## src/rtl/multicycle_controller.sv

```systemverilog
// Multi-cycle instruction sequencer: steps each instruction through fetch/decode/execute/
// memory/writeback and produces the datapath write enables, with a memory-ready watchdog.
//
// state     | meaning
// ----------+-------------------------------------------------------------
// IDLE      | waiting for run
// FETCH     | latch instruction register
// DECODE    | decoder flags valid; halt detected here
// EXECUTE   | branch/jump/nop retire here; loads/stores go to MEMORY
// MEMORY    | data-memory request held until mem_ready or watchdog expiry
// WRITEBACK | register file write and PC+4, retire
// HALT      | halt instruction seen; sticky until reset
// ERROR     | illegal access or memory timeout; sticky until reset
module multicycle_controller #(
    parameter int COUNT_W    = 16,
    parameter int WAIT_LIMIT = 15
) (
    input  logic               CLK,
    input  logic               RST,
    input  logic               run,
    input  logic               branch,
    input  logic               jump,
    input  logic               zero,
    input  logic               mem_read,
    input  logic               mem_write,
    input  logic               reg_write,
    input  logic               halt,
    input  logic               mem_ready,
    output logic               ir_write,
    output logic               pc_write,
    output logic [1:0]         pc_src,
    output logic               reg_write_en,
    output logic               mem_read_en,
    output logic               mem_write_en,
    output logic [2:0]         state,
    output logic               busy,
    output logic               halted,
    output logic               error,
    output logic [COUNT_W-1:0] instr_count
);

    typedef enum logic [2:0] {
        S_IDLE      = 3'd0,
        S_FETCH     = 3'd1,
        S_DECODE    = 3'd2,
        S_EXECUTE   = 3'd3,
        S_MEMORY    = 3'd4,
        S_WRITEBACK = 3'd5,
        S_HALT      = 3'd6,
        S_ERROR     = 3'd7
    } state_t;

    localparam logic [7:0]         LP_LIMIT = 8'(WAIT_LIMIT);
    localparam logic [COUNT_W-1:0] LP_ONE   = COUNT_W'(1);

    state_t               r_state;
    logic [7:0]           r_wait_cnt;
    logic                 r_mem_load;
    logic [COUNT_W-1:0]   r_instr_count;

    logic                 w_ir_write;
    logic                 w_pc_write;
    logic [1:0]           w_pc_src;
    logic                 w_reg_write_en;
    logic                 w_mem_read_en;
    logic                 w_mem_write_en;
    logic                 w_retire;
    logic                 w_conflict;
    logic                 w_is_mem;

    assign w_conflict = mem_read && mem_write;
    assign w_is_mem   = mem_read || mem_write;

    always_comb begin
        w_ir_write     = 1'b0;
        w_pc_write     = 1'b0;
        w_pc_src       = 2'd0;
        w_reg_write_en = 1'b0;
        w_mem_read_en  = 1'b0;
        w_mem_write_en = 1'b0;
        w_retire       = 1'b0;
        case (r_state)
            S_FETCH: w_ir_write = 1'b1;
            S_EXECUTE: begin
                if (w_conflict) begin
                    w_retire = 1'b0;
                end else if (jump) begin
                    w_pc_write = 1'b1;
                    w_pc_src   = 2'd2;
                    w_retire   = 1'b1;
                end else if (branch) begin
                    w_pc_write = 1'b1;
                    w_pc_src   = zero ? 2'd1 : 2'd0;
                    w_retire   = 1'b1;
                end else if (!w_is_mem && !reg_write) begin
                    w_pc_write = 1'b1;
                    w_retire   = 1'b1;
                end
            end
            S_MEMORY: begin
                w_mem_read_en  = r_mem_load;
                w_mem_write_en = !r_mem_load;
                if (mem_ready && !r_mem_load) begin
                    w_pc_write = 1'b1;
                    w_retire   = 1'b1;
                end
            end
            S_WRITEBACK: begin
                w_reg_write_en = 1'b1;
                w_pc_write     = 1'b1;
                w_retire       = 1'b1;
            end
            default: w_retire = 1'b0;
        endcase
    end

    // Reset blanks every strobe so nothing partial reaches the datapath in the reset cycle.
    assign ir_write     = w_ir_write     && !RST;
    assign pc_write     = w_pc_write     && !RST;
    assign pc_src       = RST ? 2'd0 : w_pc_src;
    assign reg_write_en = w_reg_write_en && !RST;
    assign mem_read_en  = w_mem_read_en  && !RST;
    assign mem_write_en = w_mem_write_en && !RST;

    always_ff @(posedge CLK) begin
        if (RST) begin
            r_state       <= S_IDLE;
            r_wait_cnt    <= 8'd0;
            r_mem_load    <= 1'b0;
            r_instr_count <= '0;
        end else if (w_retire) begin
            r_instr_count <= r_instr_count + LP_ONE;
            r_state       <= run ? S_FETCH : S_IDLE;
        end else begin
            case (r_state)
                S_IDLE:   if (run) r_state <= S_FETCH;
                S_FETCH:  r_state <= S_DECODE;
                S_DECODE: r_state <= halt ? S_HALT : S_EXECUTE;
                S_EXECUTE: begin
                    if (w_conflict) begin
                        r_state <= S_ERROR;
                    end else if (w_is_mem) begin
                        r_state    <= S_MEMORY;
                        r_wait_cnt <= 8'd0;
                        r_mem_load <= mem_read;
                    end else if (reg_write) begin
                        r_state <= S_WRITEBACK;
                    end
                end
                S_MEMORY: begin
                    if (mem_ready) begin
                        r_state <= S_WRITEBACK;
                    end else if (r_wait_cnt == LP_LIMIT) begin
                        r_state <= S_ERROR;
                    end else begin
                        r_wait_cnt <= r_wait_cnt + 8'd1;
                    end
                end
                S_HALT:  r_state <= S_HALT;
                S_ERROR: r_state <= S_ERROR;
                default: r_state <= S_IDLE;
            endcase
        end
    end

    assign state       = r_state;
    assign busy        = (r_state != S_IDLE) && (r_state != S_HALT) && (r_state != S_ERROR);
    assign halted      = (r_state == S_HALT);
    assign error       = (r_state == S_ERROR);
    assign instr_count = r_instr_count;

endmodule

```

## config.mk

```make
export PLATFORM = ihp-sg13g2
export DESIGN_NAME = multicycle_controller
export DESIGN_NICKNAME = d
export VERILOG_FILES = /design/src/rtl/multicycle_controller.sv
export SDC_FILE = /design/constraint.sdc
export NUM_CORES = 1
export LEC_CHECK = 0
export ABC_AREA = 0
export BUFFER_PORTS_ARGS = -buffer_cell sg13g2_buf_2
export CORE_ASPECT_RATIO = 1.25
export CORE_MARGIN = 18
export CORE_UTILIZATION = 60
export CTS_CLUSTER_SIZE = 4
export DETAILED_ROUTE_END_ITERATION = 7
export GPL_ROUTABILITY_DRIVEN = 1
export HOLD_SLACK_MARGIN = 0.08
export PLACE_DENSITY = 0.84
export SETUP_SLACK_MARGIN = 0.02
export SLEW_MARGIN = 10
export SYNTH_ARGS = -nofsm -noshare
export SYNTH_HDL_FRONTEND = slang
export SYNTH_SLANG_ARGS = --single-unit
```

## constraint.sdc

```tcl
create_clock -name CLK -period 3.07 [get_ports CLK]
set_clock_uncertainty 0.1 [all_clocks]
set_input_delay 0.7675 -clock CLK [delete_from_list [all_inputs] [get_ports CLK]]
set_output_delay 0.7675 -clock CLK [all_outputs]
set_load 0.005 [all_outputs]
```

==> results of run 1 <==
[per-layer routing]
metal,share of wire,GRT usage
Metal2,0.58,0.234
Metal3,0.37,0.0933
Metal4,0.050,0.00453
Metal5,0.00015,0
[flip-flops by register name (all words and copies together) (netlist names)]
| register | count |
|---|---|
| r_wait_cnt | 8 |
| r_mem_load | 1 |
| instr_count | 16 |
| state | 3 |
[path summary, 6_finish.rpt]
kind                   start               to  slack (ns)  depth (start not counted)
setup / recovery    mem_read         pc_write        0.68                          6
hold / removal    r_mem_load       r_mem_load        0.25                          2
setup reg to reg    state[1]  instr_count[15]        1.29                          6
hold reg to reg   r_mem_load       r_mem_load        0.25                          2
[final cells by class]
| cell class | instances | area [µm²] |
|---|---|---|
| clock buffer | 5 | 72.6 |
| fill | 256 | 1360 |
| inverter | 13 | 70.8 |
| multi-input combinational | 165 | 1670 |
| sequential | 28 | 1370 |
| tie | 28 | 203 |
| timing repair buffer | 51 | 441 |
[metrics by stage]
stage / instances / hold slack, ns / area, µm² / total power [W] / utilization
global placement: 285 / 0.228 / 3750 / 0.000637 / 0.724
CTS: 290 / 0.247 / 3820 / 0.000772 / 0.738
finish: 290 / 0.245 / 3820 / 0.000771 / 0.738
global route: 290 / 0.272 / 3820 / 0.000802 / 0.738
floorplan: 244 / 0.202 / 3420 / 0.000599 / -
detailed placement: 285 / 0.232 / 3750 / 0.000639 / 0.724
[cell usage after synthesis, drive strengths merged, types with 4 or more instances]
| master | n |
|---|---|
| or2 | 6 |
| a221oi | 6 |
| nor2 | 12 |
| or3 | 8 |
| or4 | 4 |
| dfrbpq | 28 |
| nand4 | 12 |
| nand3 | 8 |
| and2 | 10 |
| buf | 10 |
| nor2b | 5 |
| nand2b | 11 |
| nand2 | 10 |
| o21ai | 24 |
| xnor2 | 4 |
| a21oi | 22 |
| nor4 | 4 |
| inv | 13 |
| nor3 | 6 |
[worst max-delay path, cell delays in order]
cell	delay, ns
buf_2	0.09
or3_1	0.17
a221oi_1	0.20
nor2_2	0.15
nor2_1	0.07
buf_2	0.09
[logic make-up (layout without fill, tap and decap cells)]
family | Yosys count | in the layout
AND/OR/NAND/NOR | 102 | 102
AO/OA/AOI/OAI | 56 | 56
flip-flops | 28 | 28
buffers and inverters | 23 | 69
XOR/XNOR | 4 | 4
multiplexers | 3 | 3
other | 1 | 28
[power by group]
part / internal, W / switching, W
Sequential: 0.000508 / 0.00000919
Clock: 0.0000604 / 0.0000783
Combinational: 0.0000464 / 0.0000688
Total: 0.000614 / 0.000156
==> run_summary.xml, run 1 <==
<?xml version="1.0" encoding="UTF-8"?>
<metrics>
  <group name="placed_design">
    <metric name="gpl.final_weighted_congestion" unit="">0.473</metric>
    <metric name="place.port_buffers" unit="">39</metric>
    <metric name="post_place_setup_slack" unit="ns">0.689</metric>
    <metric name="dpl.hpwl" unit="µm">5160</metric>
  </group>
  <group name="setup_path">
    <metric name="cp.required" unit="ns">2.20</metric>
    <metric name="path_max_fanout" unit="">8</metric>
    <metric name="critical_path.endpoint_type" unit="">output pin</metric>
    <metric name="worst_ep_arrival_time" unit="ns">1.52</metric>
    <metric name="timing.setup.critical_path_class" unit="">in2out</metric>
    <metric name="critical_path.startpoint_type" unit="">input port</metric>
  </group>
  <group name="clock_tree">
    <metric name="ctsRootBufferMaster" unit="">buf_4</metric>
    <metric name="number_of_gates_resized_after_cts" unit="">0</metric>
    <metric name="worst_skew_pair.late_latency" unit="ns">0.20</metric>
    <metric name="cts_tree" unit="">built</metric>
    <metric name="htree_levels" unit="">2</metric>
    <metric name="postCtsHoldBufs" unit="">0</metric>
    <metric name="post-cts-setup-buffers" unit="">0</metric>
    <metric name="numClockSinks" unit="">28</metric>
    <metric name="clk_path_buf_depth" unit="">2</metric>
    <metric name="cts_made_buffers" unit="">5</metric>
    <metric name="clkTransAtPathRegs" unit="ns">0.05</metric>
  </group>
  <group name="logic_synthesis">
    <metric name="synth_mux_area_frac" unit="">0.0169</metric>
    <metric name="seq_area_frac_synth" unit="">0.425</metric>
    <metric name="synth_largest_type_area_fraction" unit="">0.425</metric>
    <metric name="synth.distinct_cells" unit="">31</metric>
    <metric name="synth_area_leaders" unit="">dfrbpq_1, o21ai_1, a21oi_1, nand4_1, or3_1</metric>
    <metric name="yosys.area_share.simple" unit="">0.309</metric>
    <metric name="post_synthesis_cell_type_with_the_largest_combined_area" unit="">dfrbpq_1</metric>
    <metric name="yosys_most_used_dff" unit="">dfrbpq_1</metric>
    <metric name="synth_cells" unit="">217</metric>
    <metric name="yosysWarningCount" unit="">1</metric>
    <metric name="combinational_family_with_the_most_area_after_synthesis" unit="">simple AND/OR/NAND/NOR gates</metric>
    <metric name="syn_avg_cell_area" unit="µm²">14.9</metric>
    <metric name="yosys_register_bits" unit="">28</metric>
    <metric name="synth-xor-area-share" unit="">0.0180</metric>
    <metric name="synth.cell_area" unit="mm²">0.00323</metric>
    <metric name="compound_gate_fraction_of_synth_area" unit="">0.173</metric>
  </group>
  <group name="timing">
    <metric name="layout_worst_path_cycle_share" unit="">0.779</metric>
    <metric name="timing.setup.tns" unit="ns">0</metric>
    <metric name="total_count_of_max_transition_violations_in_the_final_report" unit="">0</metric>
    <metric name="setup_ws" unit="ns">0.678</metric>
    <metric name="drv_fanout" unit="">0</metric>
    <metric name="setup_violations" unit="">0</metric>
    <metric name="timing.slew.headroom" unit="">0.849</metric>
    <metric name="tightestPinTransition" unit="ns">0.379</metric>
    <metric name="max_freq" unit="MHz">418</metric>
    <metric name="hold_viol_final" unit="">0</metric>
    <metric name="grt_setup_unrepaired" unit="">no</metric>
    <metric name="final_period_minus_worst_setup_slack" unit="ns">2.39</metric>
  </group>
  <group name="detailed_routing">
    <metric name="metal4WireLength" unit="µm">325</metric>
    <metric name="metal3_wirelength" unit="µm">2390</metric>
    <metric name="drc_errors" unit="">0</metric>
    <metric name="drt_iter0_drc" unit="">104</metric>
    <metric name="vias" unit="">1777</metric>
    <metric name="final_antenna_net_count" unit="">0</metric>
    <metric name="wire_length_after_detailed_routing" unit="µm">6530</metric>
    <metric name="first_pass_drt_iterations" unit="">4</metric>
    <metric name="vias_per_cell" unit="">6.13</metric>
    <metric name="drt-metal2-wl" unit="µm">3810</metric>
    <metric name="drt-wirelength-per-cell" unit="µm">22.5</metric>
  </group>
  <group name="power_and_ir_drop">
    <metric name="static-leakage-power" unit="nW">99.9</metric>
    <metric name="vdd.ir_drop.worst" unit="µV">1750</metric>
    <metric name="pwr_density_cell" unit="mW/mm²">202</metric>
  </group>
  <group name="floorplanning">
    <metric name="dieArea" unit="mm²">0.0120</metric>
    <metric name="io_pins" unit="">40</metric>
    <metric name="die_y" unit="µm">118</metric>
    <metric name="placement_rows" unit="">21</metric>
    <metric name="tap-cell-count" unit="">0</metric>
    <metric name="core" unit="mm²">0.00518</metric>
    <metric name="start_util" unit="">0.623</metric>
    <metric name="chipWidth" unit="µm">102</metric>
  </group>
  <group name="global_route">
    <metric name="antenna_found_initial" unit="">0</metric>
    <metric name="overflow" unit="">0</metric>
    <metric name="grt_first_pass_wirelength" unit="µm">10600</metric>
    <metric name="grtUsageTotal" unit="">0.0776</metric>
    <metric name="pin_count_of_the_biggest_net_entering_global_routing" unit="">9</metric>
    <metric name="grt_pass1_vias" unit="">1703</metric>
  </group>
  <group name="final_layout">
    <metric name="final_layout_size_suffix_gt1_frac" unit="">0.159</metric>
    <metric name="design.final.nets" unit="">303</metric>
    <metric name="flow.area_growth_from_synthesis" unit="%">18.5</metric>
    <metric name="n_antenna_cell" unit="">0</metric>
    <metric name="layout.cells.most_common" unit="">buf_2</metric>
    <metric name="most-common-layout-cells" unit="">buf_2, dfrbpq_1, tiehi</metric>
  </group>
  <group name="job">
    <metric name="timing.max_cap.violations" unit="">0</metric>
  </group>
  <group name="hold_path">
    <metric name="worst_hold_path_type" unit="">reg2reg</metric>
  </group>
  <group name="run_status">
    <metric name="run_status" unit="">completed</metric>
  </group>
</metrics>
No activity file was read; power rests on OpenSTA's default activity.
==> run 2, diff against run 1 <==
--- a/config.mk
+++ b/config.mk
@@ -9,12 +9,12 @@
 export BUFFER_PORTS_ARGS = -buffer_cell sg13g2_buf_2
 export CORE_ASPECT_RATIO = 1.25
 export CORE_MARGIN = 18
-export CORE_UTILIZATION = 60
+export CORE_UTILIZATION = 50
 export CTS_CLUSTER_SIZE = 4
 export DETAILED_ROUTE_END_ITERATION = 7
 export GPL_ROUTABILITY_DRIVEN = 1
 export HOLD_SLACK_MARGIN = 0.08
-export PLACE_DENSITY = 0.84
+export PLACE_DENSITY = 0.74
 export SETUP_SLACK_MARGIN = 0.02
 export SLEW_MARGIN = 10
 export SYNTH_ARGS = -nofsm -noshare
==> constraint.sdc (replaced) <==
create_clock -name CLK -period 2.15 [get_ports CLK]
set_clock_uncertainty 0.1 [all_clocks]
set_input_delay 0.5375 -clock CLK [delete_from_list [all_inputs] [get_ports CLK]]
set_output_delay 0.5375 -clock CLK [all_outputs]
set_load 0.005 [all_outputs]
==> run 2 against run 1 <==
  * Sequential power increased by 41%
  * Via count decreased by 3.2%
  * Final area increased by 0.57%
  * Critical path type unchanged
  * Largest cell class unchanged
  * Largest power group unchanged
==> run_summary.xml, run 2 (synthesis gave the netlist of run 1 again) <==
<?xml version="1.0" encoding="UTF-8"?>
<metrics>
  <group name="power_and_ir_drop">
    <metric name="vdd.ir_drop.worst" unit="µV">2750</metric>
    <metric name="static-leakage-power" unit="nW">162</metric>
    <metric name="pwr_density_cell" unit="mW/mm²">287</metric>
    <metric name="total_power" unit="W">0.00110</metric>
  </group>
  <group name="timing">
    <metric name="final_period_minus_worst_setup_slack" unit="ns">1.93</metric>
    <metric name="timing.slew.headroom" unit="">0.879</metric>
    <metric name="hold_viol_final" unit="">0</metric>
    <metric name="total_count_of_max_transition_violations_in_the_final_report" unit="">0</metric>
    <metric name="layout_worst_path_cycle_share" unit="">0.900</metric>
    <metric name="grt_setup_unrepaired" unit="">no</metric>
    <metric name="setup_violations" unit="">0</metric>
    <metric name="setup_ws" unit="ns">0.215</metric>
    <metric name="max_freq" unit="MHz">517</metric>
    <metric name="tightestPinTransition" unit="ns">0.303</metric>
    <metric name="timing.setup.tns" unit="ns">0</metric>
    <metric name="drv_fanout" unit="">0</metric>
  </group>
  <group name="setup_path">
    <metric name="worst_ep_arrival_time" unit="ns">1.30</metric>
    <metric name="timing.setup.critical_path_class" unit="">in2out</metric>
    <metric name="critical_path.startpoint_type" unit="">input port</metric>
    <metric name="cp.required" unit="ns">1.51</metric>
    <metric name="path_max_fanout" unit="">6</metric>
    <metric name="critical_path.endpoint_type" unit="">output pin</metric>
  </group>
  <group name="final_layout">
    <metric name="design.final.nets" unit="">306</metric>
    <metric name="seqCellArea" unit="mm²">0.00137</metric>
    <metric name="flow.area_growth_from_synthesis" unit="%">19.2</metric>
    <metric name="n_antenna_cell" unit="">0</metric>
    <metric name="most-common-layout-cells" unit="">buf_2, dfrbpq_1, tiehi</metric>
    <metric name="filler_cell_count" unit="">349</metric>
    <metric name="layout.cells.most_common" unit="">buf_2</metric>
    <metric name="largest_register_ff_count" unit="">16</metric>
    <metric name="multi_input_comb_area" unit="mm²">0.00167</metric>
    <metric name="final_layout_size_suffix_gt1_frac" unit="">0.157</metric>
  </group>
  <group name="global_route">
    <metric name="grt_pass1_vias" unit="">1692</metric>
    <metric name="use_metal4" unit="">0</metric>
    <metric name="grtUsagemetal3" unit="">0.0902</metric>
    <metric name="grt_first_pass_wirelength" unit="µm">10500</metric>
    <metric name="overflow" unit="">0</metric>
    <metric name="pin_count_of_the_biggest_net_entering_global_routing" unit="">9</metric>
    <metric name="grtUsageTotal" unit="">0.0691</metric>
    <metric name="groute.layer.metal2.usage" unit="">0.197</metric>
    <metric name="antenna_found_initial" unit="">0</metric>
    <metric name="grt.busiest_layer" unit="">Metal2</metric>
  </group>
  <group name="placed_design">
    <metric name="post_place_setup_slack" unit="ns">0.141</metric>
    <metric name="gpl.final_weighted_congestion" unit="">0.471</metric>
    <metric name="dpl.hpwl" unit="µm">5080</metric>
    <metric name="place.port_buffers" unit="">39</metric>
  </group>
  <group name="detailed_routing">
    <metric name="final_antenna_net_count" unit="">0</metric>
    <metric name="wire_length_after_detailed_routing" unit="µm">6320</metric>
    <metric name="drc_errors" unit="">0</metric>
    <metric name="vias_per_cell" unit="">5.87</metric>
    <metric name="first_pass_drt_iterations" unit="">4</metric>
    <metric name="drt_iter0_drc" unit="">94</metric>
    <metric name="drt-wirelength-per-cell" unit="µm">21.6</metric>
    <metric name="vias" unit="">1720</metric>
  </group>
  <group name="hold_path">
    <metric name="worst_hold_path_type" unit="">reg2reg</metric>
  </group>
  <group name="clock_tree">
    <metric name="number_of_gates_resized_after_cts" unit="">0</metric>
    <metric name="cts_tree" unit="">built</metric>
    <metric name="ctsRootBufferMaster" unit="">buf_4</metric>
    <metric name="post-cts-setup-buffers" unit="">0</metric>
    <metric name="worst_skew_pair.late_latency" unit="ns">0.20</metric>
    <metric name="cts_made_buffers" unit="">5</metric>
    <metric name="htree_levels" unit="">2</metric>
    <metric name="numClockSinks" unit="">28</metric>
    <metric name="clkTransAtPathRegs" unit="ns">0.05</metric>
    <metric name="postCtsHoldBufs" unit="">0</metric>
    <metric name="clk_path_buf_depth" unit="">2</metric>
  </group>
  <group name="floorplanning">
    <metric name="die_y" unit="µm">126</metric>
    <metric name="tap-cell-count" unit="">0</metric>
    <metric name="dieArea" unit="mm²">0.0136</metric>
    <metric name="start_util" unit="">0.519</metric>
    <metric name="io_pins" unit="">40</metric>
    <metric name="core" unit="mm²">0.00622</metric>
    <metric name="chipWidth" unit="µm">108</metric>
    <metric name="placement_rows" unit="">23</metric>
  </group>
  <group name="job">
    <metric name="timing.max_cap.violations" unit="">0</metric>
  </group>
  <group name="run_status">
    <metric name="run_status" unit="">completed</metric>
  </group>
</metrics>
[run 2: cell type report]
class / instances / share of cell area
clock buffer: 5 / 0.0189
timing repair buffer: 54 / 0.120
multi-input combinational: 165 / 0.433
sequential: 28 / 0.357
tie: 28 / 0.0528
inverter: 13 / 0.0184
[run 2: path summary, 6_finish.rpt]
path	startpoint	endpoint	slack, ns	depth (start not counted)
max	mem_read	pc_write	0.22	6
min	r_mem_load	r_mem_load	0.25	2
max reg2reg	state[2]	instr_count[5]	0.55	7
min reg2reg	r_mem_load	r_mem_load	0.25	2
[run 2: layer usage]
metal	vias up	routed length, µm
Metal5	-	0
Metal4	0	279
Metal3	59	2340
Metal2	725	3700
Metal1	936	-
[run 2: worst max-delay path, stage by stage]
cell      delay, ns
buf_2          0.09
or3_1          0.16
a221oi_1       0.29
nor2_2         0.08
nor2_1         0.06
buf_2          0.09
[run 2: metrics by stage]
stage	utilization	std cells	area [µm²]	hold slack (ns)
2_1_floorplan	-	244	3420	0.202
3_3_place_gp	0.607	288	3770	0.225
3_5_place_dp	0.607	288	3770	0.238
4_1_cts	0.619	293	3850	0.254
5_1_grt	0.619	293	3850	0.279
6_report	0.619	293	3850	0.252
[run 2: power breakdown]
group,total [W],internal [W],switching [W]
registers,0.000731,0.000725,0.00000646
clock network,0.000197,0.0000863,0.000110
logic,0.000174,0.0000686,0.000106
total,0.00110,0.000880,0.000222
==> run 3, diff against run 2 <==
--- a/config.mk
+++ b/config.mk
@@ -6,12 +6,12 @@
 export NUM_CORES = 1
 export LEC_CHECK = 0
 export ABC_AREA = 0
-export BUFFER_PORTS_ARGS = -buffer_cell sg13g2_buf_2
 export CORE_ASPECT_RATIO = 1.25
 export CORE_MARGIN = 18
-export CORE_UTILIZATION = 50
+export CORE_UTILIZATION = 56
 export CTS_CLUSTER_SIZE = 4
 export DETAILED_ROUTE_END_ITERATION = 7
+export DONT_BUFFER_PORTS = 1
 export GPL_ROUTABILITY_DRIVEN = 1
 export HOLD_SLACK_MARGIN = 0.08
 export PLACE_DENSITY = 0.74
==> run 3 against run 2 <==
  * Worst hold slack better by 0.0057 ns
  * Global-route usage is 0.53 points higher
  * Total power is 3.5% lower
  * Combinational power is 19% lower
  * Largest cell class unchanged
==> run_summary.xml, run 3 (synthesis gave the netlist of run 1 again) <==
<?xml version="1.0" encoding="UTF-8"?>
<metrics>
  <group name="timing">
    <metric name="hold_viol_final" unit="">0</metric>
    <metric name="timing.slew.headroom" unit="">0.883</metric>
    <metric name="final_period_minus_worst_setup_slack" unit="ns">1.82</metric>
    <metric name="timing.setup.tns" unit="ns">0</metric>
    <metric name="setup_ws" unit="ns">0.328</metric>
    <metric name="total_count_of_max_transition_violations_in_the_final_report" unit="">0</metric>
    <metric name="tightestPinTransition" unit="ns">0.292</metric>
    <metric name="layout_worst_path_cycle_share" unit="">0.847</metric>
    <metric name="grt_setup_unrepaired" unit="">no</metric>
    <metric name="drv_fanout" unit="">0</metric>
    <metric name="setup_violations" unit="">0</metric>
    <metric name="max_freq" unit="MHz">549</metric>
  </group>
  <group name="clock_tree">
    <metric name="worst_skew_pair.late_latency" unit="ns">0.19</metric>
    <metric name="number_of_gates_resized_after_cts" unit="">0</metric>
    <metric name="htree_levels" unit="">2</metric>
    <metric name="cts_made_buffers" unit="">5</metric>
    <metric name="post-cts-setup-buffers" unit="">0</metric>
    <metric name="clk_path_buf_depth" unit="">2</metric>
    <metric name="clkTransAtPathRegs" unit="ns">0.05</metric>
    <metric name="numClockSinks" unit="">28</metric>
    <metric name="ctsRootBufferMaster" unit="">buf_4</metric>
    <metric name="postCtsHoldBufs" unit="">0</metric>
    <metric name="cts_tree" unit="">built</metric>
  </group>
  <group name="detailed_routing">
    <metric name="drt_iter0_drc" unit="">127</metric>
    <metric name="drt-wirelength-per-cell" unit="µm">24.9</metric>
    <metric name="vias_per_cell" unit="">6.71</metric>
    <metric name="final_antenna_net_count" unit="">0</metric>
    <metric name="drc_errors" unit="">0</metric>
    <metric name="metal3_wirelength" unit="µm">2270</metric>
    <metric name="metal4WireLength" unit="µm">301</metric>
    <metric name="vias" unit="">1684</metric>
    <metric name="first_pass_drt_iterations" unit="">4</metric>
    <metric name="drt-metal2-wl" unit="µm">3690</metric>
    <metric name="highest-signal-layer" unit="">Metal4</metric>
    <metric name="wire_length_after_detailed_routing" unit="µm">6260</metric>
  </group>
  <group name="setup_path">
    <metric name="timing.setup.critical_path_class" unit="">in2out</metric>
    <metric name="critical_path.endpoint_type" unit="">output pin</metric>
    <metric name="cp.required" unit="ns">1.51</metric>
    <metric name="critical_path.startpoint_type" unit="">input port</metric>
    <metric name="path_max_fanout" unit="">6</metric>
    <metric name="worst_ep_arrival_time" unit="ns">1.18</metric>
  </group>
  <group name="final_layout">
    <metric name="design.final.nets" unit="">264</metric>
    <metric name="flow.area_growth_from_synthesis" unit="%">7.53</metric>
    <metric name="final_layout_size_suffix_gt1_frac" unit="">0.0279</metric>
    <metric name="finish.cell_count_without_fillers" unit="">251</metric>
    <metric name="finalCoreUtilization" unit="">0.621</metric>
    <metric name="n_antenna_cell" unit="">0</metric>
    <metric name="largest_register_ff_count" unit="">16</metric>
    <metric name="finalInstanceArea" unit="mm²">0.00347</metric>
    <metric name="filler_cell_count" unit="">315</metric>
    <metric name="most-common-layout-cells" unit="">dfrbpq_1, tiehi, o21ai_1</metric>
  </group>
  <group name="floorplanning">
    <metric name="dieArea" unit="mm²">0.0126</metric>
    <metric name="start_util" unit="">0.578</metric>
    <metric name="core" unit="mm²">0.00559</metric>
    <metric name="chipWidth" unit="µm">104</metric>
    <metric name="tap-cell-count" unit="">0</metric>
    <metric name="die_y" unit="µm">121</metric>
    <metric name="placement_rows" unit="">22</metric>
    <metric name="io_pins" unit="">40</metric>
  </group>
  <group name="power_and_ir_drop">
    <metric name="vdd.ir_drop.worst" unit="µV">3910</metric>
    <metric name="static-leakage-power" unit="nW">139</metric>
    <metric name="net_switching" unit="W">0.000204</metric>
    <metric name="sequentialPowerShare" unit="">0.689</metric>
    <metric name="internal_portion_of_total_power" unit="W">0.000859</metric>
    <metric name="power_frac_clock" unit="">0.178</metric>
    <metric name="pwr_density_cell" unit="mW/mm²">306</metric>
    <metric name="power.share.switching" unit="">0.192</metric>
    <metric name="comb_power_share" unit="">0.132</metric>
  </group>
  <group name="job">
    <metric name="timing.max_cap.violations" unit="">0</metric>
  </group>
  <group name="placed_design">
    <metric name="gpl.final_weighted_congestion" unit="">0.481</metric>
    <metric name="place.port_buffers" unit="">0</metric>
    <metric name="dp_cells" unit="">246</metric>
    <metric name="post_place_setup_slack" unit="ns">0.287</metric>
    <metric name="placement.cell_area" unit="mm²">0.00340</metric>
    <metric name="dpl.hpwl" unit="µm">5020</metric>
  </group>
  <group name="global_route">
    <metric name="grt_pass1_vias" unit="">1623</metric>
    <metric name="grt_first_pass_wirelength" unit="µm">10300</metric>
    <metric name="antenna_found_initial" unit="">0</metric>
    <metric name="pin_count_of_the_biggest_net_entering_global_routing" unit="">25</metric>
    <metric name="grtUsageTotal" unit="">0.0745</metric>
    <metric name="overflow" unit="">0</metric>
  </group>
  <group name="hold_path">
    <metric name="worst_hold_path_type" unit="">reg2reg</metric>
  </group>
  <group name="run_status">
    <metric name="run_status" unit="">completed</metric>
  </group>
</metrics>
==> run 3: cell count changes in the layout (fill, tap and decap cells not counted), sizes merged <==
cell  before  now
buf       59   17
==> run 3: power groups by stage <==
stage                     combinational (W)  clock, W  sequential (W)
after floorplan                    0.000107         0        0.000748
after global placement             0.000138         0        0.000742
after detailed placement           0.000139         0        0.000743
after CTS                          0.000140  0.000199        0.000732
after global routing               0.000159  0.000219        0.000732
final                              0.000141  0.000190        0.000733
==> run 3: critical path, cell delays in order <==
cell and delay [ns]:
or3_1 0.15, a221oi_1 0.24, nor2_2 0.14, nor2_1 0.11
==> run 3: worst paths after layout <==
kind | startpoint | endpoint | slack, ns | cells past startpoint
worst min-delay path | instr_count[14] | instr_count[14] | 0.26 | 2
worst min register to register | instr_count[14] | instr_count[14] | 0.26 | 2
worst max-delay path | mem_read | pc_write | 0.33 | 4
worst max register to register | state[0] | instr_count[4] | 0.55 | 8
==> run 3: per-stage QoR <==
stage / power (W) / hold slack [ns]
2_1_floorplan: 0.000855 / 0.202
3_3_place_gp: 0.000881 / 0.232
3_5_place_dp: 0.000882 / 0.244
4_1_cts: 0.00107 / 0.258
5_1_grt: 0.00111 / 0.280
6_report: 0.00106 / 0.258
==> run 3: layout make-up <==
| cell class | instances | area [µm²] | area share |
|---|---|---|---|
| multi-input combinational | 165 | 1670 | 0.480 |
| sequential | 28 | 1370 | 0.395 |
| clock buffer | 5 | 72.6 | 0.0209 |
| inverter | 13 | 70.8 | 0.0204 |
| timing repair buffer | 12 | 87.1 | 0.0251 |
| tie | 28 | 203 | 0.0585 |
==> run 3: per-layer routing <==
metal   up-vias  track usage
Metal1      850            -
Metal5        -            0
Metal4        0      0.00442
Metal2      772        0.220
Metal3       62       0.0933
